<file path="src/rtl/matmul_apb_master.sv">
// rtl/matmul_apb_master.sv - APB initiator driving the matmul slave port from a valid/ready command stream
module matmul_apb_master #(
    parameter int BUS_WIDTH   = 64,
    parameter int ADDR_WIDTH  = 32,
    parameter int TIMEOUT_CYC = 255
) (
    input  logic                   clk_i,
    input  logic                   rst_ni,
    input  logic                   req_valid_i,
    output logic                   req_ready_o,
    input  logic                   req_write_i,
    input  logic [ADDR_WIDTH-1:0]  req_addr_i,
    input  logic [BUS_WIDTH-1:0]   req_wdata_i,
    input  logic [BUS_WIDTH/8-1:0] req_strb_i,
    output logic                   rsp_valid_o,
    input  logic                   rsp_ready_i,
    output logic [BUS_WIDTH-1:0]   rsp_rdata_o,
    output logic                   rsp_err_o,
    output logic                   rsp_timeout_o,
    output logic                   psel_o,
    output logic                   penable_o,
    output logic                   pwrite_o,
    output logic [ADDR_WIDTH-1:0]  paddr_o,
    output logic [BUS_WIDTH-1:0]   pwdata_o,
    output logic [BUS_WIDTH/8-1:0] pstrb_o,
    input  logic                   pready_i,
    input  logic [BUS_WIDTH-1:0]   prdata_i,
    input  logic                   pslverr_i
);

    typedef enum logic [1:0] {IDLE, SETUP, ACCESS, RESP} state_t;

    localparam int CW = (TIMEOUT_CYC > 1) ? $clog2(TIMEOUT_CYC + 1) : 1;
    localparam logic [CW-1:0] CNT_LAST = (TIMEOUT_CYC > 0) ? CW'(TIMEOUT_CYC - 1) : '0;

    state_t                   state_q, state_d;
    logic                     cap_req, cap_rsp, to_abort, cnt_inc, cnt_clr;
    logic [CW-1:0]            cnt_q;
    logic                     write_q;
    logic [ADDR_WIDTH-1:0]    addr_q;
    logic [BUS_WIDTH-1:0]     wdata_q;
    logic [BUS_WIDTH/8-1:0]   strb_q;
    logic [BUS_WIDTH-1:0]     rdata_q;
    logic                     err_q, timeout_q;

    always_ff @(posedge clk_i or negedge rst_ni) begin
        if (!rst_ni) state_q <= IDLE;
        else         state_q <= state_d;
    end

    always_comb begin
        state_d  = state_q;
        cap_req  = 1'b0;
        cap_rsp  = 1'b0;
        to_abort = 1'b0;
        cnt_inc  = 1'b0;
        cnt_clr  = 1'b0;
        case (state_q)
            IDLE: begin
                if (req_valid_i) begin
                    cap_req = 1'b1;
                    state_d = SETUP;
                end
            end
            SETUP: state_d = ACCESS;
            ACCESS: begin
                // PREADY takes priority over an expiring counter in the same cycle
                if (pready_i) begin
                    cap_rsp = 1'b1;
                    state_d = RESP;
                end else if (TIMEOUT_CYC > 0 && cnt_q == CNT_LAST) begin
                    to_abort = 1'b1;
                    state_d  = RESP;
                end else begin
                    cnt_inc = 1'b1;
                end
            end
            RESP: begin
                if (rsp_ready_i) begin
                    cnt_clr = 1'b1;
                    state_d = IDLE;
                end
            end
            default: state_d = IDLE;
        endcase
    end

    always_ff @(posedge clk_i or negedge rst_ni) begin
        if (!rst_ni) begin
            write_q   <= 1'b0;
            addr_q    <= '0;
            wdata_q   <= '0;
            strb_q    <= '0;
            cnt_q     <= '0;
            rdata_q   <= '0;
            err_q     <= 1'b0;
            timeout_q <= 1'b0;
        end else begin
            if (cap_req) begin
                write_q <= req_write_i;
                addr_q  <= req_addr_i;
                wdata_q <= req_wdata_i;
                strb_q  <= req_write_i ? req_strb_i : '0;
            end
            if (cnt_clr)      cnt_q <= '0;
            else if (cnt_inc) cnt_q <= cnt_q + 1'b1;
            if (cap_rsp) begin
                rdata_q   <= write_q ? '0 : prdata_i;
                err_q     <= pslverr_i;
                timeout_q <= 1'b0;
            end else if (to_abort) begin
                rdata_q   <= '0;
                err_q     <= 1'b1;
                timeout_q <= 1'b1;
            end
        end
    end

    assign req_ready_o   = (state_q == IDLE);
    assign psel_o        = (state_q == SETUP) || (state_q == ACCESS);
    assign penable_o     = (state_q == ACCESS);
    assign rsp_valid_o   = (state_q == RESP);
    assign pwrite_o      = write_q;
    assign paddr_o       = addr_q;
    assign pwdata_o      = wdata_q;
    assign pstrb_o       = strb_q;
    assign rsp_rdata_o   = rdata_q;
    assign rsp_err_o     = err_q;
    assign rsp_timeout_o = timeout_q;

endmodule

</file>
<file path="config.mk">
export PLATFORM = ihp-sg13g2
export DESIGN_NAME = matmul_apb_master
export DESIGN_NICKNAME = d
export VERILOG_FILES = /design/src/rtl/matmul_apb_master.sv
export SDC_FILE = /design/constraint.sdc
export NUM_CORES = 1
export LEC_CHECK = 0
export BUFFER_PORTS_ARGS = -buffer_cell sg13g2_buf_2
export CAP_MARGIN = 15
export CORE_ASPECT_RATIO = 0.5
export CORE_MARGIN = 25
export CORE_UTILIZATION = 44
export DETAILED_ROUTE_END_ITERATION = 16
export PLACE_DENSITY = 0.79
export SETUP_SLACK_MARGIN = 0.02
export SLEW_MARGIN = 10
export SYNTH_ARGS = -nofsm -noshare
export SYNTH_HDL_FRONTEND = slang
export SYNTH_SLANG_ARGS = --single-unit
</file>
<file path="constraint.sdc">
create_clock -name clk_i -period 1 [get_ports clk_i]
set_input_delay 0.2 -clock clk_i [delete_from_list [all_inputs] [get_ports clk_i]]
set_output_delay 0.2 -clock clk_i [all_outputs]
set_load 0.01 [all_outputs]
</file>
After elaboration in Yosys (flattened, before gate mapping)

Cells that the tools add are included.

Add/subtract/negate cells: 1
Equality and inequality tests: 7
Muxes and demuxes: 26
Reductions and logical operators: 5

Operators with widths:

| operator                                                        | count |
|---|---|
| 64-bit 2-to-1 mux                                               | 3 |
| 8-bit 2-to-1 mux                                                | 3 |
| 1-bit 2-to-1 mux                                                | 15 |
| 8-bit by 1-bit adder with 8-bit output, second input constant   | 1 |
| 8-bit == test, second input constant                            | 1 |
| 2-bit 2-to-1 mux                                                | 4 |
| 2-bit case mux with 4 select lines                              | 1 |
| 2-bit == test, second input constant                            | 2 |
| 2-bit nonzero test                                              | 2 |
| 3-bit by 1-bit != test with 1-bit output, second input constant | 1 |
| 3-bit AND reduction                                             | 1 |
| 2-bit by 1-bit == test with 1-bit output, second input constant | 1 |
| 2-bit logical NOT                                               | 1 |
| 2-bit by 1-bit != test with 1-bit output, second input constant | 1 |
| 2-bit != test, second input constant                            | 1 |
| 1-bit logical OR                                                | 1 |

Flip-flop bits (word level): 181
Logic and storage cells: 48

Longest topological paths before layout

Gate-level depths: netlist (run 1).

Depth after elaboration: 6
Mapped depth: 8
Depth with buffers taken out: 5

Least setup slack after synthesis (run 1)

OpenSTA, ideal clock, no wires.

Path type: register to register
Start point: register cnt_q[3]
End point: register rdata_q[10], in the netlist rsp_rdata_o[10]
Setup time: 0.122 ns
Arrival: 0.947 ns
Data required time: 0.878 ns
Setup slack: -0.069 ns
Stages on the path, launching flop included: 7
Path buffers: 2
Cell sequence: dfrbpq_1 nand4_1 nor4_2 or2_2 buf_16 buf_16 o21ai_1

Word-level cells in the longest chain between the ends: 5

Ends and longest elaborated chain:

| element                             | RTL line | text |
|---|---|---|
| start: declaration                  | 38       | `logic [CW-1:0] cnt_q;` |
| start signal: assignment            | 106      | `else if (cnt_inc) cnt_q <= cnt_q + 1'b1;` |
| 8-bit == test                       | 71       | `end else if (TIMEOUT_CYC > 0 && cnt_q == CNT_LAST) begin` |
| 1-bit 2-to-1 mux                    | 71       |  |
| 1-bit 2-to-1 mux                    | 68       | `if (pready_i) begin` |
| 1-bit 2-to-1 mux                    | 58       | `case (state_q)` |
| 2-bit nonzero test (no source line) | n/a      |  |
| end signal: assignment              | 108      | `rdata_q <= write_q ? '0 : prdata_i;` |
| end: declaration                    | 43       | `logic [BUS_WIDTH-1:0] rdata_q;` |

Every way passes these cells.
A chain may end at the register's enable or synchronous reset.

Worst setup path after layout (run 1)

Start point: register cnt_q[3]
End point: register rdata_q[61], in the netlist rsp_rdata_o[61]

The elaborated chain is that of the path after synthesis.

==> out/results.txt, run 1 <==
status: finished with violations
failing checks: fanout limit, setup timing
Starting Density: 45.4%
via count: 7506
Hold Vio Cnt, Final: 0
clock sink count: 181
Area growth, synth to finish: 53.0%
worst r2r dst: rsp_rdata_o[61]$_DFFE_PN0P_
Antenna Violating Nets Remaining: 0
Synth area leader: dfrbpq_1
# Taps: 0
total core area: 0.0301 sq mm
1st-iter DRT viols: 750
Data required, critical path: 1.23 ns
vias in the first global route: 6997
RSZ-0062 raised after global routing: true
DRC: 0
largest net degree at the start of global routing: 17
Num CTS Buffers: 49
Max Slew Vio Count: 0
Seq/Total Area, Yosys: 64.9%
n_diodes: 0
worst setup margin: -0.272 ns
final wirelength: 46.6 mm
Ys Warns: 1
synthesis-stage register bit count: 181
top cells by area, synth: dfrbpq_1 (65%), mux2_1 (13%), a22oi_1 (5.2%)
drt wl/cell: 41.3 um
Max Fanout on Critical Path: 8
post-placement setup slack: -0.0705 ns
synth unique cells: 26
hold path depth: 3
Die ar.: 0.0523 sq mm
actual slew at the worst max-slew pin: 0.220 ns
Hold Crit Start: req_strb_i[2]
Synth Area per Inst: 23.0 sq um
Pre-Repair DR Iteration Count: 4
DR WL Metal3: 13.4 mm
Cells after Synth: 595
fill cell count: 1116
crit path launch type: flop
R2R cell count: 7
WL Metal4: 4.25 mm
htree depth: 5
PwrDens: 1630 mW/mm^2
max-fanout violation count: 1
most common cell after layout, fill and taps aside: buf_2
final weighted congestion of routability-driven global placement: 0.520
most used cells in the layout excluding fill and tap cells: buf_2 (373), dfrbpq_1 (176), mux2_1 (97)
top cell type's share of synthesized area: 64.9%
leakage: 0.829 uW
I/O pins: 350
# nets final: 1295
initial antenna violation count: 0
Setup Viol. Count Final: 180
Worst-Skew Late Latency: 0.37 ns
Worst EP arrival: 1.50 ns
reg2reg start: cnt_q[3]$_DFFE_PN0P_
Vias/cell: 6.65
Max Cap Violations: 0
WS Path Type: flop to flop
gr ovfl total: 0
Die Width: 299 um
Die H: 175 um
maximum vdd drop: 17.4 mV
Reg2Reg Setup Slack: -0.27 ns
worst-case clock buffer depth: 3
mapped cell area: 0.0137 sq mm
fin crit period: 1.27 ns
placed wire-length estimate: 31.8 mm
first-pass GRT wire length: 60.6 mm
Final period util: 127%
Max-Slew Margin vs Limit: 91.2%
Fmax: 786 MHz
# rows: 32
Metal2 wire length: 28.9 mm
CP endpoint kind: flop
skew final: 0.0112 ns
ratio of cells with drive above 1 in the final layout: 45.3%
HP Class: primary input to flop
Root Buffer Master: buf_8
Port Buffers: 349
clock slew at reported path FFs: 0.03 ns
TritonCTS clock tree: built
Overall Global Routing Usage: 10.4%
Worst Hold Endpoint: pstrb_o[2]$_DFFE_PN0P_
setup TNS: -29.57 ns
Post-Syn Nets: 770
==> worst max-delay path by stage <==
stage / end / slack, ns / from / cells after the start
after floorplan: rsp_rdata_o[10]$_DFFE_PN0P_ / -0.03 / cnt_q[1]$_DFFE_PN0P_ / 6
after global placement: pwdata_o[27]$_DFFE_PN0P_ / -0.05 / req_valid_i / 5
after detailed placement: rsp_rdata_o[18]$_DFFE_PN0P_ / -0.07 / pready_i / 7
after CTS: rsp_rdata_o[51]$_DFFE_PN0P_ / -0.09 / cnt_q[3]$_DFFE_PN0P_ / 7
after global routing: rsp_rdata_o[61]$_DFFE_PN0P_ / -0.30 / cnt_q[3]$_DFFE_PN0P_ / 7
final: rsp_rdata_o[61]$_DFFE_PN0P_ / -0.27 / cnt_q[3]$_DFFE_PN0P_ / 7
==> through the flow <==
step	power, uW	area [sq um]	hold WS [ns]	utilization (%)	std cells
detailed placement	24600	17500	0.278	58.3	1025
global route	35300	20900	-0.00884	69.5	1129
floorplan	19800	13700	0.272	-	595
CTS	32400	19800	0.00544	66.0	1102
global placement	24200	17500	0.272	58.3	1025
finish	34100	20900	0.0224	69.5	1129
==> worst max-delay path, cell delays in order, from the launching register on <==
cell	delay, ns
dfrbpq_1	0.19
nand4_1	0.12
buf_2	0.11
nor4_2	0.18
or2_2	0.22
buf_8	0.13
buf_16	0.09
o21ai_1	0.09
==> routing by layer <==
layer   track usage (%)  up-vias  share of wire, %
Metal1                -     3297                 -
Metal2             32.1     3704                62
Metal3             10.9      496                29
Metal4             1.15        9               9.1
Metal5                0        -             0.090
==> flip-flops by register name (all words and copies together) (netlist names) <==
name,count
pwrite_o,1
state_q,2
rsp_timeout_o,1
paddr_o,32
rsp_rdata_o,64
pwdata_o,64
pstrb_o,8
rsp_err_o,1
cnt_q,8
==> synthesized netlist by cell type, drive strengths merged <==
master	n
a21o	1
a21oi	2
a22oi	65
and2	2
and4	1
buf	40
dfrbpq	181
inv	70
mux2	97
nand2	22
nand2b	1
nand3	3
nand3b	3
nand4	3
nor2	11
nor2b	2
nor3	3
nor4	4
o21ai	77
or2	1
xnor2	3
xor2	3
==> where the power goes <==
group | internal, uW | total (uW) | switching [uW]
combinational | 5620 | 10800 | 5130
sequential | 14500 | 16100 | 1570
clock | 4780 | 7250 | 2460
total | 24900 | 34100 | 9170
==> what timing repair did <==
item	CTS	global route
endpoints found under the setup margin	140	168
setup buffers	17	18
endpoints found under the hold margin	0	12
hold buffers	0	12
gates resized for setup	73	64
pin swaps	12	25
==> cell families (layout without fill, tap and decap cells) <==
logic type | count (synthesis) | count (layout) | synth area share (%)
flip-flops | 181 | 181 | 64.9
AO/OA/AOI/OAI | 145 | 145 | 10.5
buffers and inverters | 110 | 644 | 7.50
multiplexers | 97 | 97 | 12.9
AND/OR/NAND/NOR | 56 | 56 | 3.59
XOR/XNOR | 6 | 6 | 0.637
==> layout make-up <==
| type | instances | area [sq um] | area share [%] |
|---|---|---|---|
| Timing Repair Buffer | 514 | 6230 | 29.8 |
| Clock buffer | 49 | 1500 | 7.19 |
| Clock inverter | 11 | 59.9 | 0.286 |
| Sequential cell | 181 | 8880 | 42.5 |
| Inverter | 70 | 394 | 1.88 |
| Multi-Input combinational cell | 304 | 3840 | 18.4 |
Note: power is estimated with default switching activity, not from simulation.
==> inputs of run 2 (changes only) <==
SETUP_SLACK_MARGIN = 0.5   (was 0.02)
==> run 2 against run 1 <==
  * The run still ends with fanout limit, setup timing unresolved
  * Total power increased by 23%
  * Critical path depth increased by 3
  * Clock-buffer cell count rose by 1
  * Global-route usage up 2.1 points
  * Wire length rose by 35%
  * Critical endpoint is now rsp_rdata_o[12]$_DFFE_PN0P_
  * Sequential power grew 6%
  * Register-to-register slack lost 0.02 ns
  * Largest cell class is now non-clock buffers
  * First-iteration DRC count rose by 46%
  * Highest routed layer unchanged
  * Die area did not move
  * Largest power group is now combinational logic
==> out/results.txt, run 2 (synthesis gave the netlist of run 1 again) <==
status: finished with violations
failing checks: fanout limit, setup timing
clock slew at reported path FFs: 0.03 ns (about the same)
drt wl/cell: 47.1 um (+14%)
Die ar.: 0.0523 sq mm (unchanged)
clock sink count: 181 (unchanged)
largest net degree at the start of global routing: 17 (unchanged)
I/O pins: 350 (unchanged)
CP endpoint kind: flop
Num CTS Buffers: 49 (unchanged)
maximum vdd drop: 25.7 mV (+48%)
n_diodes: 0 (unchanged)
# rows: 32 (unchanged)
1st-iter DRT viols: 1095 (+46%)
htree depth: 5 (unchanged)
vias in the first global route: 8239 (+18%)
Worst-Skew Late Latency: 0.37 ns (about the same)
HP Class: primary input to flop
Die Width: 299 um (unchanged)
Port Buffers: 349 (unchanged)
Setup Viol. Count Final: 183 (+1.7%)
hold slack final: 0.0234 ns (+0.00107 ns)
Hold Vio Cnt, Final: 0 (unchanged)
RSZ-0062 raised after global routing: true
gr ovfl total: 0 (unchanged)
fin crit period: 1.29 ns (+0.0198 ns)
final weighted congestion of routability-driven global placement: 0.536 (+3.1%)
ratio of cells with drive above 1 in the final layout: 51.2% (+5.9 points)
placed wire-length estimate: 31.5 mm (-0.91%)
Max-Slew Margin vs Limit: 90.5% (-0.75 points)
Area growth, synth to finish: 82.6%
Max Slew Vio Count: 0 (unchanged)
initial antenna violation count: 0 (unchanged)
Starting Density: 45.4% (unchanged)
Pre-Repair DR Iteration Count: 7 (+3)
# nets final: 1496 (+16%)
Antenna Violating Nets Remaining: 0 (unchanged)
most common cell after layout, fill and taps aside: buf_2
skew final: 0.00910 ns (-0.00213 ns)
Max Cap Violations: 0 (unchanged)
crit path launch type: flop
Die H: 175 um (unchanged)
Max Fanout on Critical Path: 8 (unchanged)
Worst EP arrival: 1.52 ns (+0.02 ns)
Final period util: 129% (+2.0 points)
total core area: 0.0301 sq mm (unchanged)
Fmax: 774 MHz (-1.5%)
via count: 9389 (+25%)
TritonCTS clock tree: built
actual slew at the worst max-slew pin: 0.238 ns (+0.0187 ns)
Overall Global Routing Usage: 12.5% (+2.1 points)
leakage: 0.698 uW (-16%)
DRC: 0 (unchanged)
PwrDens: 1680 mW/mm^2 (+3.2%)
final wirelength: 62.7 mm (+35%)
post-placement setup slack: -0.116 ns (-0.0450 ns)
Vias/cell: 7.05 (+6.1%)
worst-case clock buffer depth: 3 (unchanged)
# Taps: 0 (unchanged)
Data required, critical path: 1.23 ns (about the same)
WS Path Type: flop to flop
first-pass GRT wire length: 72.5 mm (+20%)
worst setup margin: -0.291 ns (-0.0198 ns)
most used cells in the layout excluding fill and tap cells: buf_2 (252), buf_1 (244), buf_8 (204)
Root Buffer Master: buf_8
max-fanout violation count: 1 (unchanged)
## run 2: path summary, 6_finish.rpt
check	to	slack [ns]	cells past startpoint	from
worst max register to register	rsp_rdata_o[12]$_DFFE_PN0P_	-0.29	10	state_q[0]$_DFFE_PN0P_
worst max-delay path	rsp_rdata_o[12]$_DFFE_PN0P_	-0.29	10	state_q[0]$_DFFE_PN0P_
max in group asynchronous	rsp_rdata_o[3]$_DFFE_PN0P_	0.52	3	rst_ni
worst min register to register	pwdata_o[62]$_DFFE_PN0P_	0.31	1	pwdata_o[62]$_DFFE_PN0P_
min in group asynchronous	pstrb_o[0]$_DFFE_PN0P_	0.07	1	rst_ni
worst min-delay path	pwdata_o[32]$_DFFE_PN0P_	0.02	2	req_wdata_i[32]
## run 2: cell type report
class / count / area [sq um]
clock buffer: 50 / 1510
clock inverter: 11 / 59.9
fill: 757 / 5130
inverter: 70 / 394
multi-input combinational: 304 / 3910
sequential: 181 / 9110
timing repair buffer: 715 / 9970
## run 2: report_power, final
part,switching (uW),internal [uW]
sequential,2020,15000
combinational,7110,10400
clock,2710,4800
total,11800,30100
## run 2: worst max-delay path, cell delays in order (launching register included)
cell	delay, ns
dfrbpq_2	0.18
nand2b_2	0.11
buf_1	0.08
buf_1	0.08
nor3_2	0.13
buf_8	0.14
buf_1	0.11
buf_8	0.09
buf_8	0.07
a22oi_1	0.08
o21ai_1	0.07
## run 2: timing repair
item | 4_1_cts | 5_1_grt
hold endpoints to repair | 0 | 2
pin swaps | 38 | 37
setup buffers | 163 | 82
endpoints found under the setup margin | 401 | 367
hold buffers | 0 | 2
resized for setup | 290 | 150
## run 2: per-layer routing
layer   track usage, %  part of all wire (%)  routed length [um]
Metal2            36.4                    53               33200
Metal4            3.41                    16               10000
Metal3            13.2                    31               19200
Metal5               0                  0.28                 178
## run 2: through the flow
step | TNS (ns) | std cells | instance area [sq um] | power (uW) | util, %
2_1_floorplan | -1.53 | 595 | 14300 | 20400 | -
3_3_place_gp | -0.507 | 1021 | 17600 | 24300 | 58.5
3_5_place_dp | -4.33 | 1023 | 17600 | 24700 | 58.6
4_1_cts | -5.00 | 1247 | 23100 | 36900 | 76.8
5_1_grt | -41.05 | 1331 | 24900 | 43100 | 83.0
6_report | -35.21 | 1331 | 24900 | 42000 | 83.0
==> inputs of run 3 (changes only) <==
CORE_MARGIN = not set   (was 25)
==> run 3 against run 2 <==
  * The flow still finishes with violations (fanout limit, setup timing)
  * Highest routed layer unchanged
  * Sequential share of layout area is 0.63 points higher
  * Clock-buffer cell count is 1 lower
  * Cell count is 1.3% lower
  * Critical endpoint is now rsp_rdata_o[41]$_DFFE_PN0P_
  * Clock skew hardly changed
  * Wire length is 11% lower
  * Sequential power hardly changed
  * First-iteration DRC count is 7.1% lower
  * Sequential cell count stayed put
  * Global-route usage is 0.55 points higher
==> out/results.txt, run 3 (synthesis gave the netlist of run 1 again) <==
status: finished with violations
failing checks: fanout limit, setup timing
Slowest cell on crit path: buf_1
largest net degree at the start of global routing: 17 (unchanged)
PwrDens: 1680 mW/mm^2 (about the same)
fin crit period: 1.29 ns (-0.000322 ns)
vias in the first global route: 7936 (-3.7%)
Critical path buffers and inverters: 4 (-2)
htree depth: 5 (unchanged)
Max-Slew Margin vs Limit: 90.0% (-0.45 points)
reg2reg start: state_q[0]$_DFFE_PN0P_
DP Cell Count: 1031 (+0.78%)
ratio of cells with drive above 1 in the final layout: 50.7% (-0.55 points)
skew final: 0.00880 ns (-0.000300 ns)
# Taps: 0 (unchanged)
Final period util: 129% (about the same)
final wirelength: 56.1 mm (-11%)
register area: 0.00910 sq mm (about the same)
maximum vdd drop: 20.7 mV (-20%)
total core area: 0.0301 sq mm (unchanged)
Hold Crit Start: req_wdata_i[29]
crit path launch type: flop
Die Width: 284 um (-5.0%)
# nets final: 1480 (-1.1%)
final weighted congestion of routability-driven global placement: 0.546 (+1.9%)
most common cell after layout, fill and taps aside: buf_2
n_diodes: 0 (unchanged)
Pre-Repair DR Iteration Count: 5 (-2)
via count: 8897 (-5.2%)
Worst EP arrival: 1.53 ns (about the same)
placed wire-length estimate: 28.5 mm (-9.4%)
Die ar.: 0.0454 sq mm (-13%)
Max Cap Violations: 0 (unchanged)
# rows: 32 (unchanged)
fill cell count: 829 (+9.5%)
Worst-Skew Late Latency: 0.38 ns (about the same)
Critical Path Most Common Cell: buf_1
worst setup margin: -0.291 ns (+0.000322 ns)
Overall Global Routing Usage: 13.1% (+0.55 points)
TritonCTS clock tree: built
multi-input logic area: 0.00388 sq mm (-0.60%)
WS Path Type: flop to flop
Area growth, synth to finish: 79.4%
critical-path cell list: nand2b_1 -> buf_2 -> buf_1 -> buf_1 -> buf_1 -> a22oi_1 -> o21ai_1
clock slew at reported path FFs: 0.03 ns (about the same)
Critical Path Start: state_q[0]$_DFFE_PN0P_
Max Slew Vio Count: 0 (unchanged)
I/O pins: 350 (unchanged)
most used cells in the layout excluding fill and tap cells: buf_2 (253), buf_1 (239), buf_8 (201)
critical path's top delay family: buffers and inverters
Vias/cell: 6.77 (-4.0%)
RSZ-0062 raised after global routing: true
CP endpoint kind: flop
DRC: 0 (unchanged)
Hold Vio Cnt, Final: 0 (unchanged)
Root Buffer Master: buf_8
final core utilization: 81.5% (-1.4 points)
Starting Density: 45.4% (unchanged)
Die H: 160 um (-8.6%)
gr ovfl total: 0 (unchanged)
first-pass GRT wire length: 67.5 mm (-7.0%)
worst stage delay on the critical path: 0.23 ns (+0.05 ns)
worst-case clock buffer depth: 3 (unchanged)
Final Instance Count excl. Fillers: 1314 (-1.3%)
HP Class: primary input to flop
Reg2Reg Setup Slack: -0.29 ns (about the same)
Fmax: 775 MHz (about the same)
1st-iter DRT viols: 1017 (-7.1%)
R2R cell count: 7 (-3)
initial antenna violation count: 0 (unchanged)
hold path depth: 2 (unchanged)
Antenna Violating Nets Remaining: 0 (unchanged)
max-fanout violation count: 1 (unchanged)
Max Fanout on Critical Path: 6 (-2)
Num CTS Buffers: 49 (unchanged)
clock sink count: 181 (unchanged)
drt wl/cell: 42.7 um (-9.4%)
Data required, critical path: 1.24 ns (about the same)
Setup Viol. Count Final: 184 (+0.55%)
leakage: 0.702 uW (+0.57%)
Port Buffers: 349 (unchanged)
worst r2r dst: rsp_rdata_o[41]$_DFFE_PN0P_
hold slack final: 0.0202 ns (-0.00320 ns)
actual slew at the worst max-slew pin: 0.250 ns (+0.0113 ns)
Worst Hold Endpoint: pwdata_o[29]$_DFFE_PN0P_
[run 3: worst max-delay path by stage]
stage	end	slack [ns]	depth (start not counted)
floorplan	rsp_rdata_o[10]$_DFFE_PN0P_	-0.03	6
global placement	rsp_rdata_o[38]$_DFFE_PN0P_	-0.02	7
detailed placement	rsp_rdata_o[1]$_DFFE_PN0P_	-0.07	7
CTS	penable_o	-0.15	6
global route	rsp_rdata_o[41]$_DFFE_PN0P_	-0.32	7
finish	rsp_rdata_o[41]$_DFFE_PN0P_	-0.29	7
[run 3: layout make-up]
| cell class | count | share of cell area [%] |
|---|---|---|
| timing repair buffer | 699 | 39.1 |
| clock buffer | 49 | 6.13 |
| inverter | 70 | 1.61 |
| sequential | 181 | 37.1 |
| multi-input combinational | 304 | 15.8 |
| clock inverter | 11 | 0.244 |
[run 3: timing repair]
| action | 4_1_cts | 5_1_grt |
|---|---|---|
| gates resized for setup | 233 | 158 |
| setup buffers | 158 | 65 |
| cloned | 0 | 0 |
| hold buffers | 0 | 0 |
| pin swaps | 38 | 51 |
| endpoints found under the setup margin | 364 | 364 |
[run 3: metal layers]
metal	track usage [%]	up-vias	routed length, um
Metal4	2.30	9	8830
Metal5	0	-	24
Metal1	-	3647	-
Metal2	39.0	4432	29700
Metal3	14.1	809	17500
[run 3: power by group]
part	internal, uW	switching [uW]
sequential	15000	1960
clock	4790	2690
combinational	10200	6670
total	29900	11300
[run 3: stage by stage]
| step | cell area (sq um) | power [uW] | setup TNS (ns) | worst slack (ns) |
|---|---|---|---|---|
| floorplan | 14300 | 20400 | -1.53 | -0.0255 |
| global placement | 17800 | 24300 | -0.0299 | -0.0177 |
| detailed placement | 17800 | 24700 | -2.07 | -0.0746 |
| CTS | 22500 | 36300 | -13.95 | -0.148 |
| global route | 24500 | 42500 | -38.28 | -0.316 |
| finish | 24500 | 41300 | -32.44 | -0.291 |
[run 3: worst reg2reg max path, delay by kind of cell (launching register included)]
| family | cells | stage delay [ns] |
|---|---|---|
| compound gates | 2 | 0.29 |
| buf+inv | 4 | 0.57 |
| flops | 1 | 0.19 |
| simple gates | 1 | 0.10 |
